Note: the PDK is modified. The flow below ran on IHP SG13G2 with a modified .lib file, in which the cells' delays, pin capacitances and power were randomly rescaled. The results are therefore not those of the original IHP SG13G2. The other PDK files (.lef, .gds, wire RC) are unchanged.

$ cat src/rtl/param_stream_loader_if.sv
// Stream and read-port bundle for param_stream_loader: beat handshake plus ROM-style read port.
interface param_stream_loader_if #(
    parameter int unsigned PRECISION_0 = 16,
    parameter int unsigned NELEM       = 4,
    parameter int unsigned AWIDTH      = 4,
    parameter int unsigned DWIDTH      = 64
);
    logic [PRECISION_0-1:0] data_in [NELEM];
    logic                   data_in_valid;
    logic                   data_in_ready;
    logic [AWIDTH-1:0]      rd_addr;
    logic                   rd_ce;
    logic [DWIDTH-1:0]      rd_data;

    modport master (
        output data_in, data_in_valid, rd_addr, rd_ce,
        input  data_in_ready, rd_data
    );

    modport slave (
        input  data_in, data_in_valid, rd_addr, rd_ce,
        output data_in_ready, rd_data
    );
endinterface

$ cat src/rtl/param_stream_loader.sv
// Packs a valid/ready stream of parameter beats into a RAM and serves it via a 2-cycle read port.
// Define PARAM_STREAM_LOADER_CHECKSUM_EN to add a running XOR checksum of accepted beats.
module param_stream_loader #(
    parameter int unsigned PRECISION_0       = 16,
    parameter int unsigned PRECISION_1       = 3,
    parameter int unsigned TENSOR_SIZE_DIM_0 = 32,
    parameter int unsigned TENSOR_SIZE_DIM_1 = 1,
    parameter int unsigned PARALLELISM_DIM_0 = 4,
    parameter int unsigned PARALLELISM_DIM_1 = 1,
    parameter int unsigned DEPTH             = TENSOR_SIZE_DIM_0 * TENSOR_SIZE_DIM_1 /
                                               (PARALLELISM_DIM_0 * PARALLELISM_DIM_1),
    parameter int unsigned DWIDTH            = PRECISION_0 * PARALLELISM_DIM_0 * PARALLELISM_DIM_1,
    parameter int unsigned AWIDTH            = $clog2(DEPTH) + 1
) (
    input  logic                 clk,
    input  logic                 rst,
    input  logic                 clear,
    param_stream_loader_if.slave bus,
    output logic                 loaded,
    output logic [AWIDTH-1:0]    wr_count
`ifdef PARAM_STREAM_LOADER_CHECKSUM_EN
    ,
    output logic [DWIDTH-1:0]    checksum,
    output logic                 checksum_valid
`endif
);
    localparam int unsigned NELEM = PARALLELISM_DIM_0 * PARALLELISM_DIM_1;
    localparam int unsigned IDXW  = (DEPTH > 1) ? $clog2(DEPTH) : 1;
    localparam logic [AWIDTH-1:0] DepthA = AWIDTH'(DEPTH);
    localparam logic [AWIDTH-1:0] LastA  = AWIDTH'(DEPTH - 1);

    // Fractional bits only describe the fixed-point format; they must still fit in an element.
    if (PRECISION_1 > PRECISION_0) begin : gen_bad_frac
        $error("PRECISION_1 exceeds PRECISION_0");
    end

    typedef enum logic {StLoad, StLoaded} state_e;

    state_e            state;
    logic [DWIDTH-1:0] mem [DEPTH];
    logic [DWIDTH-1:0] packed_beat;
    logic [DWIDTH-1:0] rd_stage1;
    logic [DWIDTH-1:0] rd_stage2;
    logic              accept;
    logic              rd_in_range;

    always_comb begin
        packed_beat = '0;
        for (int j = 0; j < NELEM; j++) begin
            packed_beat[PRECISION_0*j +: PRECISION_0] = bus.data_in[j];
        end
    end

    // Ready never depends on valid; clear blocks acceptance so it cannot race a beat.
    assign bus.data_in_ready = !rst && !clear && (state == StLoad);
    assign accept            = bus.data_in_valid && bus.data_in_ready;
    assign rd_in_range       = bus.rd_addr < DepthA;
    assign bus.rd_data       = rd_stage2;

    always_ff @(posedge clk or posedge rst) begin
        if (rst) begin
            state    <= StLoad;
            wr_count <= '0;
            loaded   <= 1'b0;
`ifdef PARAM_STREAM_LOADER_CHECKSUM_EN
            checksum <= '0;
`endif
        end else if (clear) begin
            state    <= StLoad;
            wr_count <= '0;
            loaded   <= 1'b0;
`ifdef PARAM_STREAM_LOADER_CHECKSUM_EN
            checksum <= '0;
`endif
        end else begin
            unique case (state)
                StLoad: begin
                    if (accept) begin
                        wr_count <= wr_count + 1'b1;
`ifdef PARAM_STREAM_LOADER_CHECKSUM_EN
                        checksum <= checksum ^ packed_beat;
`endif
                        if (wr_count == LastA) begin
                            state  <= StLoaded;
                            loaded <= 1'b1;
                        end
                    end
                end
                StLoaded: begin
                    wr_count <= DepthA;
                    loaded   <= 1'b1;
                end
                default: state <= StLoad;
            endcase
        end
    end

`ifdef PARAM_STREAM_LOADER_CHECKSUM_EN
    assign checksum_valid = loaded;
`endif

    // RAM contents survive reset and clear; only the count decides what is valid.
    always_ff @(posedge clk) begin
        if (accept) begin
            mem[wr_count[IDXW-1:0]] <= packed_beat;
        end
    end

    // Non-blocking read of mem gives read-before-write on a same-address collision.
    always_ff @(posedge clk or posedge rst) begin
        if (rst) begin
            rd_stage1 <= '0;
            rd_stage2 <= '0;
        end else if (bus.rd_ce) begin
            rd_stage1 <= rd_in_range ? mem[bus.rd_addr[IDXW-1:0]] : '0;
            rd_stage2 <= rd_stage1;
        end
    end
endmodule
$ cat src/flat_wrapper.sv
// flat-port wrapper written by rule: the top's interface ports become plain ports
module param_stream_loader_flat 
#(
    parameter int unsigned PRECISION_0       = 16,
    parameter int unsigned PRECISION_1       = 3,
    parameter int unsigned TENSOR_SIZE_DIM_0 = 32,
    parameter int unsigned TENSOR_SIZE_DIM_1 = 1,
    parameter int unsigned PARALLELISM_DIM_0 = 4,
    parameter int unsigned PARALLELISM_DIM_1 = 1,
    parameter int unsigned DEPTH             = TENSOR_SIZE_DIM_0 * TENSOR_SIZE_DIM_1 /
                                               (PARALLELISM_DIM_0 * PARALLELISM_DIM_1),
    parameter int unsigned DWIDTH            = PRECISION_0 * PARALLELISM_DIM_0 * PARALLELISM_DIM_1,
    parameter int unsigned AWIDTH            = $clog2(DEPTH) + 1
)
  (clk, rst, clear, loaded, wr_count, bus_data_in, bus_data_in_valid, bus_rd_addr, bus_rd_ce, bus_data_in_ready, bus_rd_data);
  param_stream_loader_if #(.PRECISION_0(PRECISION_0), .AWIDTH(AWIDTH), .DWIDTH(DWIDTH)) bus_i ();
  input  logic clk;
  input  logic rst;
  input  logic clear;
  output logic loaded;
  output logic [AWIDTH-1:0] wr_count;
  input wire logic [$bits(bus_i.data_in)-1:0] bus_data_in;
  input wire logic [$bits(bus_i.data_in_valid)-1:0] bus_data_in_valid;
  input wire logic [$bits(bus_i.rd_addr)-1:0] bus_rd_addr;
  input wire logic [$bits(bus_i.rd_ce)-1:0] bus_rd_ce;
  output wire logic [$bits(bus_i.data_in_ready)-1:0] bus_data_in_ready;
  output wire logic [$bits(bus_i.rd_data)-1:0] bus_rd_data;
  assign bus_i.data_in = {>>{bus_data_in}};
  assign bus_i.data_in_valid = bus_data_in_valid;
  assign bus_i.rd_addr = bus_rd_addr;
  assign bus_i.rd_ce = bus_rd_ce;
  assign bus_data_in_ready = bus_i.data_in_ready;
  assign bus_rd_data = bus_i.rd_data;
  param_stream_loader #(.PRECISION_0(PRECISION_0), .PRECISION_1(PRECISION_1), .TENSOR_SIZE_DIM_0(TENSOR_SIZE_DIM_0), .TENSOR_SIZE_DIM_1(TENSOR_SIZE_DIM_1), .PARALLELISM_DIM_0(PARALLELISM_DIM_0), .PARALLELISM_DIM_1(PARALLELISM_DIM_1), .DEPTH(DEPTH), .DWIDTH(DWIDTH), .AWIDTH(AWIDTH)) u_core (.clk(clk), .rst(rst), .clear(clear), .bus(bus_i), .loaded(loaded), .wr_count(wr_count));
endmodule
$ cat config.mk
export PLATFORM = ihp-sg13g2
export DESIGN_NAME = param_stream_loader_flat
export DESIGN_NICKNAME = d
export VERILOG_FILES = /design/src/rtl/param_stream_loader_if.sv /design/src/rtl/param_stream_loader.sv /design/src/flat_wrapper.sv
export SDC_FILE = /design/constraint.sdc
export NUM_CORES = 1
export LEC_CHECK = 0
export ABC_CLOCK_PERIOD_IN_PS = 2650
export BUFFER_PORTS_ARGS = -buffer_cell sg13g2_buf_2
export CORE_AREA = 20 20 297 369
export CTS_BUF_LIST = sg13g2_buf_16
export CTS_CLUSTER_DIAMETER = 30
export CTS_CLUSTER_SIZE = 7
export DETAILED_ROUTE_END_ITERATION = 8
export DIE_AREA = 0 0 317 389
export GPL_TIMING_DRIVEN = 0
export LIB_FILES = /design/modified/sg13g2_stdcell_typ_1p20V_25C.lib
export PLACE_DENSITY_LB_ADDON = 0.1
export SLEW_MARGIN = 20
export SYNTH_ARGS = -nofsm -noshare
export SYNTH_HDL_FRONTEND = slang
export SYNTH_SLANG_ARGS = --single-unit
$ cat constraint.sdc
create_clock -name clk -period 2.65 [get_ports clk]
set_input_delay 0.1325 -clock clk [delete_from_list [all_inputs] [get_ports clk]]
set_output_delay 0.1325 -clock clk [all_outputs]
set_load 0.02 [all_outputs]
$ cat ihp-sg13g2_excerpts/config.mk
# From ihp-sg13g2/config.mk (excerpt)
# A value set with ?= is a default, which the design's own settings replace.
export DONT_USE_CELLS += \
sg13g2_lgcp_1 \
sg13g2_sighold \
sg13g2_slgcp_1 \
sg13g2_dfrbp_2
export IO_PLACER_V ?= Metal2
export IO_PLACER_H ?= Metal3
export MIN_ROUTING_LAYER    ?= Metal2
export MAX_ROUTING_LAYER    ?= Metal5
$ cat ihp-sg13g2_excerpts/tech.lef
# From ihp-sg13g2/lef/sg13g2_tech.lef (excerpt)
LAYER Metal2
  TYPE ROUTING ;
  DIRECTION VERTICAL ;
  PITCH 0.48 ;
  WIDTH 0.20 ;
END Metal2
LAYER Metal3
  TYPE ROUTING ;
  DIRECTION HORIZONTAL ;
  PITCH 0.42 ;
  WIDTH 0.20 ;
END Metal3
LAYER Metal4
  TYPE ROUTING ;
  DIRECTION VERTICAL ;
  PITCH 0.48 ;
  WIDTH 0.20 ;
END Metal4
LAYER Metal5
  TYPE ROUTING ;
  DIRECTION HORIZONTAL ;
  PITCH 0.42 ;
  WIDTH 0.20 ;
END Metal5
# From ihp-sg13g2/lef/sg13g2_stdcell.lef (excerpt)
SITE CoreSite
  CLASS CORE ;
  SIZE 0.48 BY 3.78 ;
END CoreSite
$ cat ihp-sg13g2_excerpts/setRC.tcl
# From ihp-sg13g2/setRC.tcl (excerpt)
# kohm/um and pF/um, for estimates until the routed wires are extracted.
set_layer_rc -layer Metal2 -resistance 2.53519E-03 -capacitance 1.69121E-04
set_layer_rc -layer Metal3 -resistance 1.54329E-03 -capacitance 1.82832E-04
set_layer_rc -layer Metal4 -resistance 6.31424E-04 -capacitance 1.66454E-04
set_layer_rc -layer Metal5 -resistance 6.84051E-04 -capacitance 8.57431E-05
set_wire_rc -signal -resistance 2.07259E-03 -capacitance 1.73072E-04
set_wire_rc -clock -resistance 2.48603E-03 -capacitance 1.44812E-04
$ cat ihp-sg13g2_excerpts/modified/cells.lib
/* modified .lib: these are not the original PDK's values */
/* Excerpt of the modified library that the flow read. It holds, for a selection of cell families,
   the type with the most instances after synthesis (run 1). Some cells of the worst setup path
   after synthesis (run 1) are included. Delay tables are given for some arcs of that path, cut to
   the rows and columns near its slews and loads. Of an arc's conditions, only those that set its
   delay on the path are kept. Further tables are examples, with their first few index points only.
   Everything else is left out. */
/* /design/modified/sg13g2_stdcell_typ_1p20V_25C.lib (modified) */
library (sg13g2_stdcell_typ_1p20V_25C) {
  delay_model : table_lookup;
  capacitive_load_unit (1,pf);
  leakage_power_unit : "1pW";
  time_unit : "1ns";
  voltage_unit : "1V";
  nom_voltage : 1.2;
  power_lut_template (POWER_7x7ds1) {
    variable_1 : input_transition_time;
    variable_2 : total_output_net_capacitance;
  }
  lu_table_template (TIMING_DELAY_7x7ds1) {
    variable_1 : input_net_transition;
    variable_2 : total_output_net_capacitance;
  }
  power_lut_template (passive_POWER_7x1ds1) {
    variable_1 : input_transition_time;
  }
  cell (sg13g2_a21oi_1) {
    area : 9.072;
    cell_leakage_power : 140.807;
    pin (Y) {
      direction : "output";
      function : "!((A1*A2)+B1)";
      timing () {
        related_pin : "A1";
        timing_sense : negative_unate;
        timing_type : combinational;
        cell_rise (TIMING_DELAY_7x7ds1) {
          index_1 ("0.0186, 0.0966, 0.174");
          index_2 ("0.001, 0.0234");
          values ( \
            "0.0370591, 0.141175", \
            "0.0573918, 0.166818", \
            "0.0685219, 0.188377" \
          );
        }
      }
    }
    pin (A1) {
      direction : "input";
      capacitance : 0.00343587;
    }
    pin (A2) {
      direction : "input";
      capacitance : 0.00347642;
    }
    pin (B1) {
      direction : "input";
      capacitance : 0.00328125;
    }
  }
  cell (sg13g2_and2_1) {
    area : 9.072;
    cell_leakage_power : 147.243;
    pin (X) {
      direction : "output";
      function : "(A*B)";
      timing () {
        related_pin : "B";
        timing_sense : positive_unate;
        timing_type : combinational;
        cell_rise (TIMING_DELAY_7x7ds1) {
          index_1 ("0.0186, 0.0966, 0.174");
          index_2 ("0.001, 0.0234");
          values ( \
            "0.0446446, 0.0880154", \
            "0.0641227, 0.107991", \
            "0.0774018, 0.122025" \
          );
        }
      }
    }
    pin (A) {
      direction : "input";
      capacitance : 0.00284767;
    }
    pin (B) {
      direction : "input";
      capacitance : 0.00284045;
    }
  }
  cell (sg13g2_buf_1) {
    area : 7.2576;
    cell_leakage_power : 141.206;
    pin (X) {
      direction : "output";
      function : "A";
    }
    pin (A) {
      direction : "input";
      capacitance : 0.00289714;
    }
  }
  cell (sg13g2_buf_4) {
    area : 14.5152;
    pin (X) {
      direction : "output";
      function : "A";
      timing () {
        related_pin : "A";
        timing_sense : positive_unate;
        timing_type : combinational;
        cell_rise (TIMING_DELAY_7x7ds1) {
          index_1 ("0.0186, 0.0966");
          index_2 ("0.001, 0.0936, 0.156");
          values ( \
            "0.0538557, 0.111319, 0.144775", \
            "0.0855471, 0.143909, 0.177192" \
          );
        }
      }
    }
    pin (A) {
      direction : "input";
      capacitance : 0.00473875;
    }
  }
  cell (sg13g2_dfrbpq_1) {
    area : 48.9888;
    cell_leakage_power : 622.83;
    pin (Q) {
      direction : "output";
      function : "IQ";
      timing () {
        related_pin : "CLK";
        timing_sense : non_unate;
        timing_type : rising_edge;
        cell_rise (TIMING_DELAY_7x7ds1) {
          index_1 ("0.0186, 0.0966");
          index_2 ("0.0234, 0.039");
          values ( \
            "0.228203, 0.272818", \
            "0.267493, 0.312228" \
          );
        }
      }
    }
    pin (CLK) {
      direction : "input";
      capacitance : 0.00312974;
      internal_power () {
        rise_power (passive_POWER_7x1ds1) {
          index_1 ("0.0186, 0.0966, 0.174");
          values ( \
            "0.00894791, 0.00863501, 0.00865639" \
          );
        }
      }
    }
    pin (D) {
      direction : "input";
      capacitance : 0.00160417;
    }
    pin (RESET_B) {
      direction : "input";
      capacitance : 0.00574793;
    }
    ff (IQ,IQN) {
      clear : "RESET_B'";
      clocked_on : "CLK";
      next_state : "D";
    }
  }
  cell (sg13g2_inv_1) {
    area : 5.4432;
    cell_leakage_power : 68.0435;
    pin (Y) {
      direction : "output";
      function : "!(A)";
      timing () {
        related_pin : "A";
        timing_sense : negative_unate;
        timing_type : combinational;
        cell_rise (TIMING_DELAY_7x7ds1) {
          index_1 ("0.0186, 0.0966, 0.174");
          index_2 ("0.001, 0.0234");
          values ( \
            "0.0133671, 0.055183", \
            "0.0258917, 0.0827964", \
            "0.0321485, 0.10467" \
          );
        }
      }
    }
    pin (A) {
      direction : "input";
      capacitance : 0.00306817;
    }
  }
  cell (sg13g2_mux2_1) {
    area : 18.144;
    cell_leakage_power : 194.608;
    pin (X) {
      direction : "output";
      function : "(!S*A0)+(S*A1)";
      timing () {
        related_pin : "S";
        timing_sense : negative_unate;
        timing_type : combinational;
        when : "(A0 * !A1)";
        cell_fall (TIMING_DELAY_7x7ds1) {
          index_1 ("0.0186, 0.0966");
          index_2 ("0.001, 0.0234, 0.039");
          values ( \
            "0.160784, 0.237433, 0.279341", \
            "0.199511, 0.276077, 0.318125" \
          );
        }
      }
      internal_power () {
        related_pin : "S";
        rise_power (POWER_7x7ds1) {
          index_1 ("0.0186, 0.0966, 0.174");
          index_2 ("0.001, 0.0234");
          values ( \
            "0.00735218, 0.00766047", \
            "0.0072782, 0.00757085", \
            "0.00725293, 0.00748823" \
          );
        }
      }
    }
    pin (A0) {
      direction : "input";
      capacitance : 0.00283616;
    }
    pin (A1) {
      direction : "input";
      capacitance : 0.0029423;
    }
    pin (S) {
      direction : "input";
      capacitance : 0.00515132;
    }
  }
  cell (sg13g2_nand2b_1) {
    area : 9.072;
    cell_leakage_power : 200.644;
    pin (Y) {
      direction : "output";
      function : "!(!A_N*B)";
      internal_power () {
        related_pin : "B";
        rise_power (POWER_7x7ds1) {
          index_1 ("0.0186, 0.0966");
          index_2 ("0.001, 0.0234");
          values ( \
            "0.00130373, 0.00140144", \
            "0.00121141, 0.00131727" \
          );
        }
      }
    }
    pin (A_N) {
      direction : "input";
      capacitance : 0.00273546;
    }
    pin (B) {
      direction : "input";
      capacitance : 0.00369095;
    }
  }
  cell (sg13g2_nand3_1) {
    area : 9.072;
    pin (Y) {
      direction : "output";
      function : "!(A*B*C)";
      timing () {
        related_pin : "C";
        timing_sense : negative_unate;
        timing_type : combinational;
        cell_fall (TIMING_DELAY_7x7ds1) {
          index_1 ("0.0186, 0.0966");
          index_2 ("0.001, 0.0234, 0.039");
          values ( \
            "0.0451494, 0.152085, 0.2255", \
            "0.0654854, 0.176773, 0.250581" \
          );
        }
      }
    }
    pin (A) {
      direction : "input";
      capacitance : 0.00351332;
    }
    pin (B) {
      direction : "input";
      capacitance : 0.00367158;
    }
    pin (C) {
      direction : "input";
      capacitance : 0.00363459;
    }
  }
  cell (sg13g2_nor2_1) {
    area : 7.2576;
    cell_leakage_power : 126.873;
    pin (Y) {
      direction : "output";
      function : "!(A+B)";
      timing () {
        related_pin : "B";
        timing_sense : negative_unate;
        timing_type : combinational;
        cell_rise (TIMING_DELAY_7x7ds1) {
          index_1 ("0.0186, 0.0966, 0.174");
          index_2 ("0.001, 0.0234");
          values ( \
            "0.0233928, 0.110803", \
            "0.0384901, 0.134104", \
            "0.046645, 0.156056" \
          );
        }
      }
    }
    pin (A) {
      direction : "input";
      capacitance : 0.00340556;
    }
    pin (B) {
      direction : "input";
      capacitance : 0.00326935;
    }
  }
  cell (sg13g2_o21ai_1) {
    area : 9.072;
    cell_leakage_power : 192.493;
    pin (Y) {
      direction : "output";
      function : "!((A1+A2)*B1)";
      timing () {
        related_pin : "A1";
        timing_sense : negative_unate;
        timing_type : combinational;
        cell_rise (TIMING_DELAY_7x7ds1) {
          index_1 ("0.0186, 0.0966");
          index_2 ("0.001, 0.0234");
          values ( \
            "0.043447, 0.145358", \
            "0.0619764, 0.166421" \
          );
        }
      }
    }
    pin (A1) {
      direction : "input";
      capacitance : 0.00357384;
    }
    pin (A2) {
      direction : "input";
      capacitance : 0.00354104;
    }
    pin (B1) {
      direction : "input";
      capacitance : 0.00340221;
    }
  }
  cell (sg13g2_or2_1) {
    area : 9.072;
    cell_leakage_power : 120.64;
    pin (X) {
      direction : "output";
      function : "(A+B)";
      timing () {
        related_pin : "A";
        timing_sense : positive_unate;
        timing_type : combinational;
        cell_rise (TIMING_DELAY_7x7ds1) {
          index_1 ("0.0186, 0.0966");
          index_2 ("0.001, 0.0234, 0.039");
          values ( \
            "0.0501664, 0.108883, 0.147539", \
            "0.0832421, 0.142425, 0.181127" \
          );
        }
      }
    }
    pin (A) {
      direction : "input";
      capacitance : 0.00261688;
    }
    pin (B) {
      direction : "input";
      capacitance : 0.00243495;
    }
  }
  cell (sg13g2_tiehi) {
    area : 7.2576;
    cell_leakage_power : 54.0015;
    pin (L_HI) {
      direction : "output";
      function : "1";
    }
  }
  cell (sg13g2_xnor2_1) {
    area : 14.5152;
    cell_leakage_power : 165.552;
    pin (Y) {
      direction : "output";
      function : "!(A^B)";
      timing () {
        related_pin : "A";
        timing_sense : non_unate;
        timing_type : combinational;
        cell_rise (TIMING_DELAY_7x7ds1) {
          index_1 ("0.0186, 0.0966, 0.174");
          index_2 ("0.001, 0.0234");
          values ( \
            "0.0407971, 0.139811", \
            "0.0614534, 0.163937", \
            "0.0742854, 0.184775" \
          );
        }
      }
    }
    pin (A) {
      direction : "input";
      capacitance : 0.00663371;
    }
    pin (B) {
      direction : "input";
      capacitance : 0.00600421;
    }
  }
}
The following results are with the modified .lib, not the original.
# Cells and area after synthesis (run 1), for the excerpt's cell types
# synth_cells_by_type
lib_cell	count	area_um2
dfrbpq_1	646	31646.8
mux2_1	568	10305.8
nand2b_1	141	1279.2
nand3_1	131	1188.4
buf_1	109	791.1
inv_1	67	364.7
o21ai_1	64	580.6
or2_1	52	471.7
buf_4	19	275.8
nor2_1	7	50.8
a21oi_1	3	27.2
xnor2_1	2	29.0
and2_1	2	18.1
tiehi	1	7.3
types not in the excerpt (15)	367	6105.5
total	2179	53142.0

# Worst setup path after synthesis (run 1), arc by arc
# OpenSTA, ideal clock, no wires.
# synth_path_start
path_type	register to register
launch_clk_at_ns	0.0000
# synth_path_arcs
lib_cell	arc	edge_in_out	in_slew_ns	fanout	load_cap_pF	arc_delay_ns	t_out_ns
dfrbpq_1	CLK to Q	rise to rise	0.0000	2	0.0234	0.2189	0.2189
buf_2	A to X	rise to rise	0.1063	7	0.0259	0.1029	0.3218
and2_1	B to X	rise to rise	0.0499	2	0.0076	0.0653	0.3870
nand3_1	C to Y	rise to fall	0.0283	2	0.0092	0.0869	0.4739
nor2_1	B to Y	fall to rise	0.0825	1	0.0049	0.0523	0.5262
buf_4	A to X	rise to rise	0.0466	10	0.0504	0.0961	0.6223
buf_4	A to X	rise to rise	0.0507	10	0.0520	0.0987	0.7210
mux2_1	S to X	rise to fall	0.0519	1	0.0016	0.1794	0.9004
# synth_path_end
t_arrival_ns	0.9004
required_time_ns	2.5223
setup_slack_ns	1.6218

The following results are with the modified .lib, not the original.
==> results of run 1 <==
-- layout make-up --
cell class,count,area [sq um]
inverter,67,365
timing repair buffer,240,1890
clock buffer,209,9480
multi-input combinational,1250,18400
fill,3748,26000
buffer,215,2770
tie,512,3720
sequential,646,31600
clock inverter,105,838
-- flip-flops by register name (all words and copies together) (netlist names) --
name	flops
u_core.loaded	1
u_core.state	1
u_core.mem	512
u_core.bus.rd_data	64
u_core.wr_count	4
u_core.rd_stage1	64
-- power by group --
group	internal, mW	total (mW)	switching [mW]
logic	0.647	1.43	0.782
clock network	11.6	16.7	5.10
registers	11.6	11.9	0.284
-- through the flow --
stage | setup slack [ps] | setup TNS (ps) | util | hold WS [ps] | cells
after floorplan | 603 | 0 | - | 228 | 2690
after global placement | -280 | -22830 | 0.605 | 234 | 2763
after detailed placement | 376 | 0 | 0.617 | 237 | 2928
after CTS | 730 | 0 | 0.726 | 10.2 | 3244
after global routing | 589 | 0 | 0.726 | 17.3 | 3244
final | 683 | 0 | 0.726 | 79.2 | 3244
-- worst min-delay path by stage --
stage / to / slack, ps / depth (start not counted)
finish: u_core.wr_count[0] / 80 / 5
global route: u_core.wr_count[0] / 20 / 5
CTS: u_core.wr_count[0] / 10 / 5
detailed placement: u_core.loaded / 240 / 2
global placement: u_core.state / 230 / 2
floorplan: u_core.loaded / 230 / 2
-- cells by family (layout without fill, tap and decap cells) --
group           Yosys count  after routing  share of synthesized area
mux                     640            640                      0.243
compound gates           67             67                     0.0114
xor+xnor                  4              4                    0.00109
other cells               1            512                   0.000137
flops                   646            646                      0.596
buf+inv                 282            836                     0.0590
simple gates            539            539                     0.0900
-- cells in the final DEF (no fill, tap or decap) --
master                count
sg13g2_buf_1            274
sg13g2_dfrbpq_1         646
sg13g2_xnor2_1            2
sg13g2_xor2_1             2
sg13g2_or2_1             52
sg13g2_buf_4             19
sg13g2_inv_4             38
sg13g2_mux2_1           568
sg13g2_nor4_1             2
sg13g2_nand3_1          131
sg13g2_nand2_1          129
sg13g2_nor2b_1            4
sg13g2_or3_2              2
sg13g2_dlygate4sd3_1      2
sg13g2_tiehi            512
sg13g2_a21oi_1            3
sg13g2_nor2_2             1
sg13g2_inv_2             33
sg13g2_and2_1             2
sg13g2_inv_1            101
sg13g2_nor2_1             7
sg13g2_mux4_1            64
sg13g2_o21ai_1           64
sg13g2_or3_1              1
sg13g2_nor3_1             1
sg13g2_nand2b_1         141
sg13g2_mux2_2             8
sg13g2_or2_2              1
sg13g2_buf_2            118
sg13g2_buf_8             28
sg13g2_buf_16           223
sg13g2_nand4_1           65
-- layer usage --
metal | vias to the layer above | wire length [um] | track usage
Metal5 | - | 1 | 0
Metal4 | 2 | 2760 | 0.00344
Metal3 | 300 | 48400 | 0.183
Metal2 | 8995 | 61300 | 0.295
Metal1 | 9725 | - | -
-- timing repair --
item                      CTS  global route
hold endpoints to repair    4             0
hold buffers                2             0
resized for setup           0             0
-- critical path: cells and delay by family --
kind / cells / cell delay, ps
buf+inv: 9 / 1610
compound gates: 1 / 60
simple gates: 3 / 320
==> results.cfg, run 1 <==
[layout]
diode_insertion_count_for_antenna_repair = 0
post-route-cell-area_sq_um = 69100
nNetsFinal = 3206
syn_to_layout_area_delta_pct = 30.0
final_layout_size_suffix_gt1_frac = 0.145

[detailed_routing]
route.detailed.vias_per_inst = 5.86
route.antenna.remaining_nets = 0
drc_errors = 0
detail_route.first_pass.iterations = 4
via_count = 19000
totalWireLength_mm = 112
drt_iter0_markers = 1001
wl_per_cell_um = 34.7

[logic_synthesis]
synth.area.top_cells = sg13g2_dfrbpq_1, sg13g2_mux2_1, sg13g2_mux4_1
netlist_top_cells_count = sg13g2_dfrbpq_1, sg13g2_mux2_1, sg13g2_nand2b_1
mappedNetlistArea_sq_um = 53100
post_synth_num_cell_types = 29
synthesis.instances = 2179
synth_most_common_cell = sg13g2_dfrbpq_1
number_of_flip_flops_and_latches_in_the_synthesized_netlist = 646
ys_seq_area_frac = 0.596
yosys.area.top_type_share = 0.596
syn_area_per_cell_sq_um = 24.4
synth-main-ff-cell = sg13g2_dfrbpq_1
synth_area_leader_cell = sg13g2_dfrbpq_1
synth-warning-count = 1

[setup_path]
path_cells = buf_2 -> buf_4 -> buf_1 -> buf_8 -> buf_1 -> buf_8 -> buf_1 -> buf_2 -> buf_1 -> nand2_1 -> nand3_1 -> nand4_1 -> o21ai_1
critical-path-max-stage-delay_ps = 320
register_to_register_setup_slack_ps = 870
critical_path.slowest_cell = sg13g2_buf_1
reg2regPathDepth = 8
worst-path-max-fanout = 8
critPathArrivalTime_ps = 2140
critical_path.most_common_cell = sg13g2_buf_1
criticalPathCategory = input pin to register
worst-endpoint-required_ps = 2820
worst_setup_path_endpoint = u_core.rd_stage1[16]
r2r_end = u_core.mem[4][48]
critPathLaunchType = input pin
reg2reg_from = u_core.wr_count[2]
cp-end-kind = register
worstSetupStartpoint = bus_rd_addr[2]

[timing]
relative_slew_margins = 0.802
final_max_slew_viol_count = 0
setup_viol = 0
drv_fanout = 1
clock.fmax_mhz = 508
fin_crit_ps = 1970
max_slew.worst_pin.slew_ps = 496
fin_crit_sh = 0.742
fin_skew_ps = 9.68
final_number_of_hold_violating_endpoints = 0
rsz0062_at_grt = false

[clock_tree]
num_cts_buffers = 201
tritoncts = built
clock_root_cell = sg13g2_buf_16
clk_pin_slew_ps = 20
htreeDepth = 5
insertion_delay_ps = 310
tritoncts_num_sinks = 646
cts_setup_buffers = 0
ctsLongestPathBuffers = 4

[global_routing]
first_pass_grt_wire_length_mm = 166
antenna_violations_before_repair = 0
grt_util_all_layers = 0.117
first_global_vias = 20700
gr_ovfl_total = 0
pin_count_of_the_biggest_net_entering_global_routing = 17

[die]
tapcell.inserted = 0
std_cell_rows = 91
die_width_um = 317
initial_core_utilization = 0.559
ioPinCount = 143
die_height_um = 389
full_die_area_sq_um = 123000
core_sq_um = 95100

[power]
powerDensity_nw_per_um2 = 434
power.leakage_nw = 2330
power_mw = 30.0
ir_worst_vdd_mv = 14.3

[status]
failed_checks = max-fanout violations
run_status = finished with violations

[flow_run]
maxCapViolations = 0

[placed_design]
finalWeightedCongestion = 0.513
placed_cell_area_sq_um = 58700
port-buffer-count = 73
place_hpwl_mm = 83.5

[worst_hold_path]
holdCritStartpoint = bus_data_in_valid
min_path_type = input pin to register
Power figures use the tool's default switching activity.
==> run 2: changes to the inputs <==
ABC_AREA = 1   (was not set)
ABC_CLOCK_PERIOD_IN_PS = 1700   (was 2650)
CORE_AREA = 20 20 305 379   (was 20 20 297 369)
DIE_AREA = 0 0 325 399   (was 0 0 317 389)
clock period = 1.7 ns   (was 2.65 ns; I/O delays follow)
The following results are with the modified .lib, not the original.
==> run 2 against run 1 <==
  * The run still ends with max-fanout violations unresolved
  * Critical path type unchanged
  * Hold slack worse by 17 ps
  * First-iteration DRC count up 82%
  * Die area up 5.2%
  * Synthesized area up 4.1%
  * Critical path depth up 1
  * Cell area up 6.5%
  * Register-to-register slack worse by 660 ps
  * Largest cell class unchanged
  * Clock power up 57%
  * Count of clock-buffer cells in the layout unchanged
==> results.cfg, run 2 <==
[logic_synthesis]
post_synth_num_cell_types = 24
synth_most_common_cell = sg13g2_nor2_1
synth.area.top_cells = sg13g2_dfrbpq_1, sg13g2_nor2_1, sg13g2_nand2_1
number_of_flip_flops_and_latches_in_the_synthesized_netlist = 646
synth-main-ff-cell = sg13g2_dfrbpq_1
mappedNetlistArea_sq_um = 55300
netlist_top_cells_count = sg13g2_nor2_1, sg13g2_dfrbpq_1, sg13g2_nand2_1
synth_area_leader_cell = sg13g2_dfrbpq_1
ys_seq_area_frac = 0.572
syn_area_per_cell_sq_um = 17.0
synth-warning-count = 1
synthesis.instances = 3257
yosys.area.top_type_share = 0.572

[clock_tree]
insertion_delay_ps = 320
clock_root_cell = sg13g2_buf_16
tritoncts_num_sinks = 646
tritoncts = built
ctsLongestPathBuffers = 4
htreeDepth = 5
clk_pin_slew_ps = 20
num_cts_buffers = 203

[setup_path]
cp-end-kind = register
reg2reg_from = u_core.state
cpLargestDelayFamily = buffers and inverters
critical_path.slowest_cell = sg13g2_buf_2
r2r_end = u_core.mem[2][6]
critPathLaunchType = input pin
critPathArrivalTime_ps = 1810
cp.buffers_inverters = 10
critical_path.most_common_cell = sg13g2_buf_2
worst-endpoint-required_ps = 1880
criticalPathCategory = input pin to register
critical-path-max-stage-delay_ps = 270
path_cells = buf_2 -> inv_2 -> buf_1 -> buf_2 -> buf_2 -> nand3_1 -> buf_4 -> nor2_2 -> nand2b_2 -> buf_16 -> buf_2 -> buf_16 -> buf_1 -> o21ai_1
reg2regPathDepth = 10
register_to_register_setup_slack_ps = 210
worst-path-max-fanout = 8

[layout]
final-instance-count-excl-fill = 4545
layout_common_cells = sg13g2_nor2_1, sg13g2_dfrbpq_1, sg13g2_tiehi
syn_to_layout_area_delta_pct = 33.0
nNetsFinal = 4505
filler_cell_count = 4422
largest_register_ffs = 512
layout.cells.most_common = sg13g2_nor2_1
final_util = 0.727
final_layout_size_suffix_gt1_frac = 0.134

[die]
core_sq_um = 101000
std_cell_rows = 94
die_width_um = 325
initial_core_utilization = 0.547
full_die_area_sq_um = 130000
die_height_um = 399
ioPinCount = 143
tapcell.inserted = 0

[timing]
final.hold.worst_slack_ps = 61.8
setup_viol = 0
final_number_of_hold_violating_endpoints = 0
relative_slew_margins = 0.769
fin_crit_ps = 1630
final_max_slew_viol_count = 0
fin_skew_ps = 13.8
fin_crit_sh = 0.959
rsz0062_at_grt = false
drv_fanout = 2
clock.fmax_mhz = 613
total_negative_setup_slack_ps = 0
max_slew.worst_pin.slew_ps = 579

[detailed_routing]
wl_per_cell_um = 31.2
via_count = 27000
detail_route.first_pass.iterations = 5
drc_errors = 0
route.antenna.remaining_nets = 0
totalWireLength_mm = 142
route.detailed.vias_per_inst = 5.93
drt_iter0_markers = 1826

[global_routing]
grt_util_all_layers = 0.142
gr_ovfl_total = 0
first_global_vias = 26300
first_pass_grt_wire_length_mm = 207
globalRoute.busiestLayer = Metal2
pin_count_of_the_biggest_net_entering_global_routing = 17
use_metal3 = 0.209
metal2_usage = 0.365
grt_util_metal4 = 0.00768
antenna_violations_before_repair = 0

[placed_design]
place_hpwl_mm = 106
finalWeightedCongestion = 0.519
port-buffer-count = 140
post-place-cells = 4162

[power]
power_mw = 48.0
power.leakage_nw = 2560
powerDensity_nw_per_um2 = 653
ir_worst_vdd_mv = 21.2

[worst_hold_path]
holdCritStartpoint = bus_data_in_valid
min_path_type = input pin to register
worst_hold_path.endpoint = u_core.wr_count[1]
min_path_cells = 6

[status]
failed_checks = max-fanout violations
run_status = finished with violations

[flow_run]
maxCapViolations = 0
-- run 2: cell types whose count changed after synthesis, sizes merged, moves of 62 or more --
cell / previous run / this run
mux2: 576 / 64
nor2: 8 / 743
nor3: 1 / 260
nand2b: 141 / 6
nand2: 129 / 489
mux4: 64 / 0
nand3: 131 / 2
nor2b: 4 / 66
a21oi: 3 / 256
nand4: 65 / 0
o21ai: 64 / 388
-- run 2: through the flow --
stage / area [sq um] / worst slack (ps)
4_1_cts: 73500 / 15.8
5_1_grt: 73600 / 22.9
3_5_place_dp: 62100 / -700
2_1_floorplan: 59000 / 107
3_3_place_gp: 60300 / -304
6_report: 73600 / 68.9
-- run 2: worst max-delay path by stage --
stage          start                end  slack [ps]  depth (start not counted)
2_1_floorplan    rst  u_core.mem[4][10]         110                          9
3_3_place_gp     rst  u_core.mem[3][35]        -300                          8
3_5_place_dp     rst  u_core.mem[6][42]        -700                         15
4_1_cts          rst  u_core.mem[7][42]          20                         15
5_1_grt          rst  u_core.mem[4][25]          20                         15
6_report         rst   u_core.mem[2][6]          70                         14
-- run 2: what timing repair did --
action                                 4_1_cts  5_1_grt
endpoints found under the hold margin      449        0
cloned                                       0        0
hold buffers                                65        0
setup endpoints to repair                  317      156
setup buffers                                0        0
gates resized for setup                      8        4
-- run 2: cell families after synthesis --
family / count (synthesis) / synth area share
and+or+nand+nor: 1568 / 0.218
DFF: 646 / 0.572
AOI/OAI and AO/OA: 644 / 0.106
buffers and inverters: 334 / 0.0833
muxes: 64 / 0.0210
other: 1 / 0.000131
-- run 2: worst min-delay path: stages --
cell and delay (ps):
sg13g2_buf_2 40, sg13g2_nand3_1 40, sg13g2_buf_4 90, sg13g2_nor2_1 30, sg13g2_nor2_1 40, sg13g2_nor3_1 20
-- run 2: where the power goes --
| part | total (mW) | internal (mW) | switching, mW |
|---|---|---|---|
| registers | 18.9 | 18.4 | 0.567 |
| clock network | 26.2 | 18.1 | 8.07 |
| logic | 2.88 | 0.944 | 1.94 |
-- run 2: layout make-up --
class	instances	area [sq um]	share of cell area
Tie cell	512	3720	0.0505
Clock inverter	108	865	0.0118
Clock buffer	209	9480	0.129
Sequential cell	646	31600	0.430
Antenna cell	1	5.44	0.0000740
Inverter	96	526	0.00715
Multi-Input combinational cell	2276	19000	0.259
Buffer	238	4080	0.0555
Timing Repair Buffer	459	4200	0.0571
-- run 2: per-layer routing --
metal	share of wire	wire length (um)
Metal3	0.41	58300
Metal4	0.067	9550
Metal5	0.0038	533
Metal2	0.52	73600
==> run 3: changes to the inputs <==
REMOVE_ABC_BUFFERS = 1   (was not set)
The following results are with the modified .lib, not the original.
==> run 3 against run 2 <==
  * The run still ends with max-fanout violations unresolved
  * Critical endpoint is now u_core.mem[7][38]
  * Global-route usage is 1.4 points lower
  * Die area stayed put
  * Clock skew is 8.8 ps higher
  * Register-to-register slack worse by 20 ps
  * Largest cell class unchanged
  * Maximum frequency is 1.2% higher
==> results.cfg, run 3 (same netlist as run 2, synthesis figures left out) <==
[status]
run_status = finished with violations
failed_checks = max-fanout violations

[global_routing]
first_global_vias = 25700
antenna_violations_before_repair = 1
grt_util_all_layers = 0.127
pin_count_of_the_biggest_net_entering_global_routing = 17
gr_ovfl_total = 0
first_pass_grt_wire_length_mm = 191

[layout]
final-instance-count-excl-fill = 4433
final_util = 0.696
layout.cells.most_common = sg13g2_nor2_1
multi_input_gate_area_in_the_final_layout_sq_um = 19000
nNetsFinal = 4397
syn_to_layout_area_delta_pct = 27.4
final_layout_size_suffix_gt1_frac = 0.105
filler_cell_count = 4605
diode_insertion_count_for_antenna_repair = 0
regArea_sq_um = 31600
layout_common_cells = sg13g2_nor2_1, sg13g2_dfrbpq_1, sg13g2_tiehi
largest_register_ffs = 512

[power]
powerDensity_nw_per_um2 = 677
power.leakage_nw = 2640
ir_worst_vdd_mv = 13.7
power_mw = 47.7

[detailed_routing]
totalWireLength_mm = 127
route.detailed.vias_per_inst = 5.78
wl_per_cell_um = 28.7
drt_iter0_markers = 1408
drc_errors = 0
detail_route.first_pass.iterations = 5
via_count = 25600
metal3WireLength_mm = 58.7
wl_metal4_mm = 6.13
route.antenna.remaining_nets = 0
routed_length_on_metal2_mm = 62.3

[timing]
final_number_of_hold_violating_endpoints = 0
final_max_slew_viol_count = 0
fin_skew_ps = 22.6
final.hold.worst_slack_ps = 109
clock.fmax_mhz = 620
fin_crit_ps = 1610
fin_crit_sh = 0.948
rsz0062_at_grt = false
drv_fanout = 1
max_slew.worst_pin.slew_ps = 330
relative_slew_margins = 0.869
setup_viol = 0

[worst_hold_path]
min_path_type = input pin to register

[setup_path]
critPathArrivalTime_ps = 1800
worst-path-max-fanout = 8
cp-end-kind = register
criticalPathCategory = input pin to register
critPathLaunchType = input pin
worst-endpoint-required_ps = 1890

[placed_design]
place_hpwl_mm = 91.0
port-buffer-count = 142
post-place-cells = 4052
finalWeightedCongestion = 0.525

[die]
core_sq_um = 101000
full_die_area_sq_um = 130000
tapcell.inserted = 0
std_cell_rows = 94
ioPinCount = 143
initial_core_utilization = 0.547
die_height_um = 399
die_width_um = 325

[clock_tree]
clk_pin_slew_ps = 20
num_cts_buffers = 207
clock_root_cell = sg13g2_buf_16
ctsLongestPathBuffers = 4
tritoncts = built
insertion_delay_ps = 330
htreeDepth = 5
tritoncts_num_sinks = 646

[flow_run]
maxCapViolations = 0
[run 3: layout make-up]
class	count	area share
tie	512	0.0528
inverter	96	0.00747
clock inverter	109	0.0120
multi-input combinational	2276	0.270
timing repair buffer	585	0.0734
sequential	646	0.449
clock buffer	209	0.135
[run 3: worst max-delay path: stages]
cell	delay (ps)
sg13g2_buf_2	50
sg13g2_inv_2	80
sg13g2_buf_2	150
sg13g2_buf_2	150
sg13g2_buf_2	150
sg13g2_nand3_1	110
sg13g2_buf_4	90
sg13g2_buf_2	70
sg13g2_nor2_2	120
sg13g2_buf_1	160
sg13g2_buf_1	180
sg13g2_buf_2	160
sg13g2_buf_1	170
sg13g2_nor2_1	40
sg13g2_a21oi_1	50
[run 3: power by group]
group | switching [mW] | internal, mW | total [mW]
clock network | 7.99 | 18.1 | 26.1
registers | 0.568 | 18.4 | 18.9
logic | 1.80 | 0.859 | 2.66
total | 10.4 | 37.3 | 47.7
[run 3: layer usage]
layer	vias up	share of wire	track usage
Metal1	12900	-	-
Metal2	11900	0.49	0.300
Metal3	805	0.46	0.214
Metal4	23	0.048	0.00450
Metal5	-	0.0015	0
[run 3: repair_timing]
action	CTS	global route
gates resized for setup	22	13
pin swaps	1	0
setup endpoints to repair	562	78
hold buffers	66	0
setup buffers	3	0
endpoints found under the hold margin	513	0
[run 3: final timing paths]
check                                  start                     end  slack, ps  cells after the start
max in group asynchronous                rst  u_core.bus.rd_data[39]        630                      7
setup / recovery                         rst       u_core.mem[7][38]         90                     15
hold reg to reg            u_core.mem[1][39]       u_core.mem[1][39]        270                      2
min in group asynchronous                rst      u_core.wr_count[3]        170                      3
setup reg to reg                u_core.state       u_core.mem[7][38]        190                     11
hold / removal                bus_rd_addr[3]    u_core.rd_stage1[23]        110                      6
[run 3: metrics by stage]
step	area (sq um)	setup TNS, ps	setup slack (ps)
floorplan	54900	-1030260	-2630
global placement	56200	-2416170	-5310
detailed placement	59000	-347420	-1040
CTS	70400	0	37.5
global route	70400	0	28.3
finish	70400	0	87.9
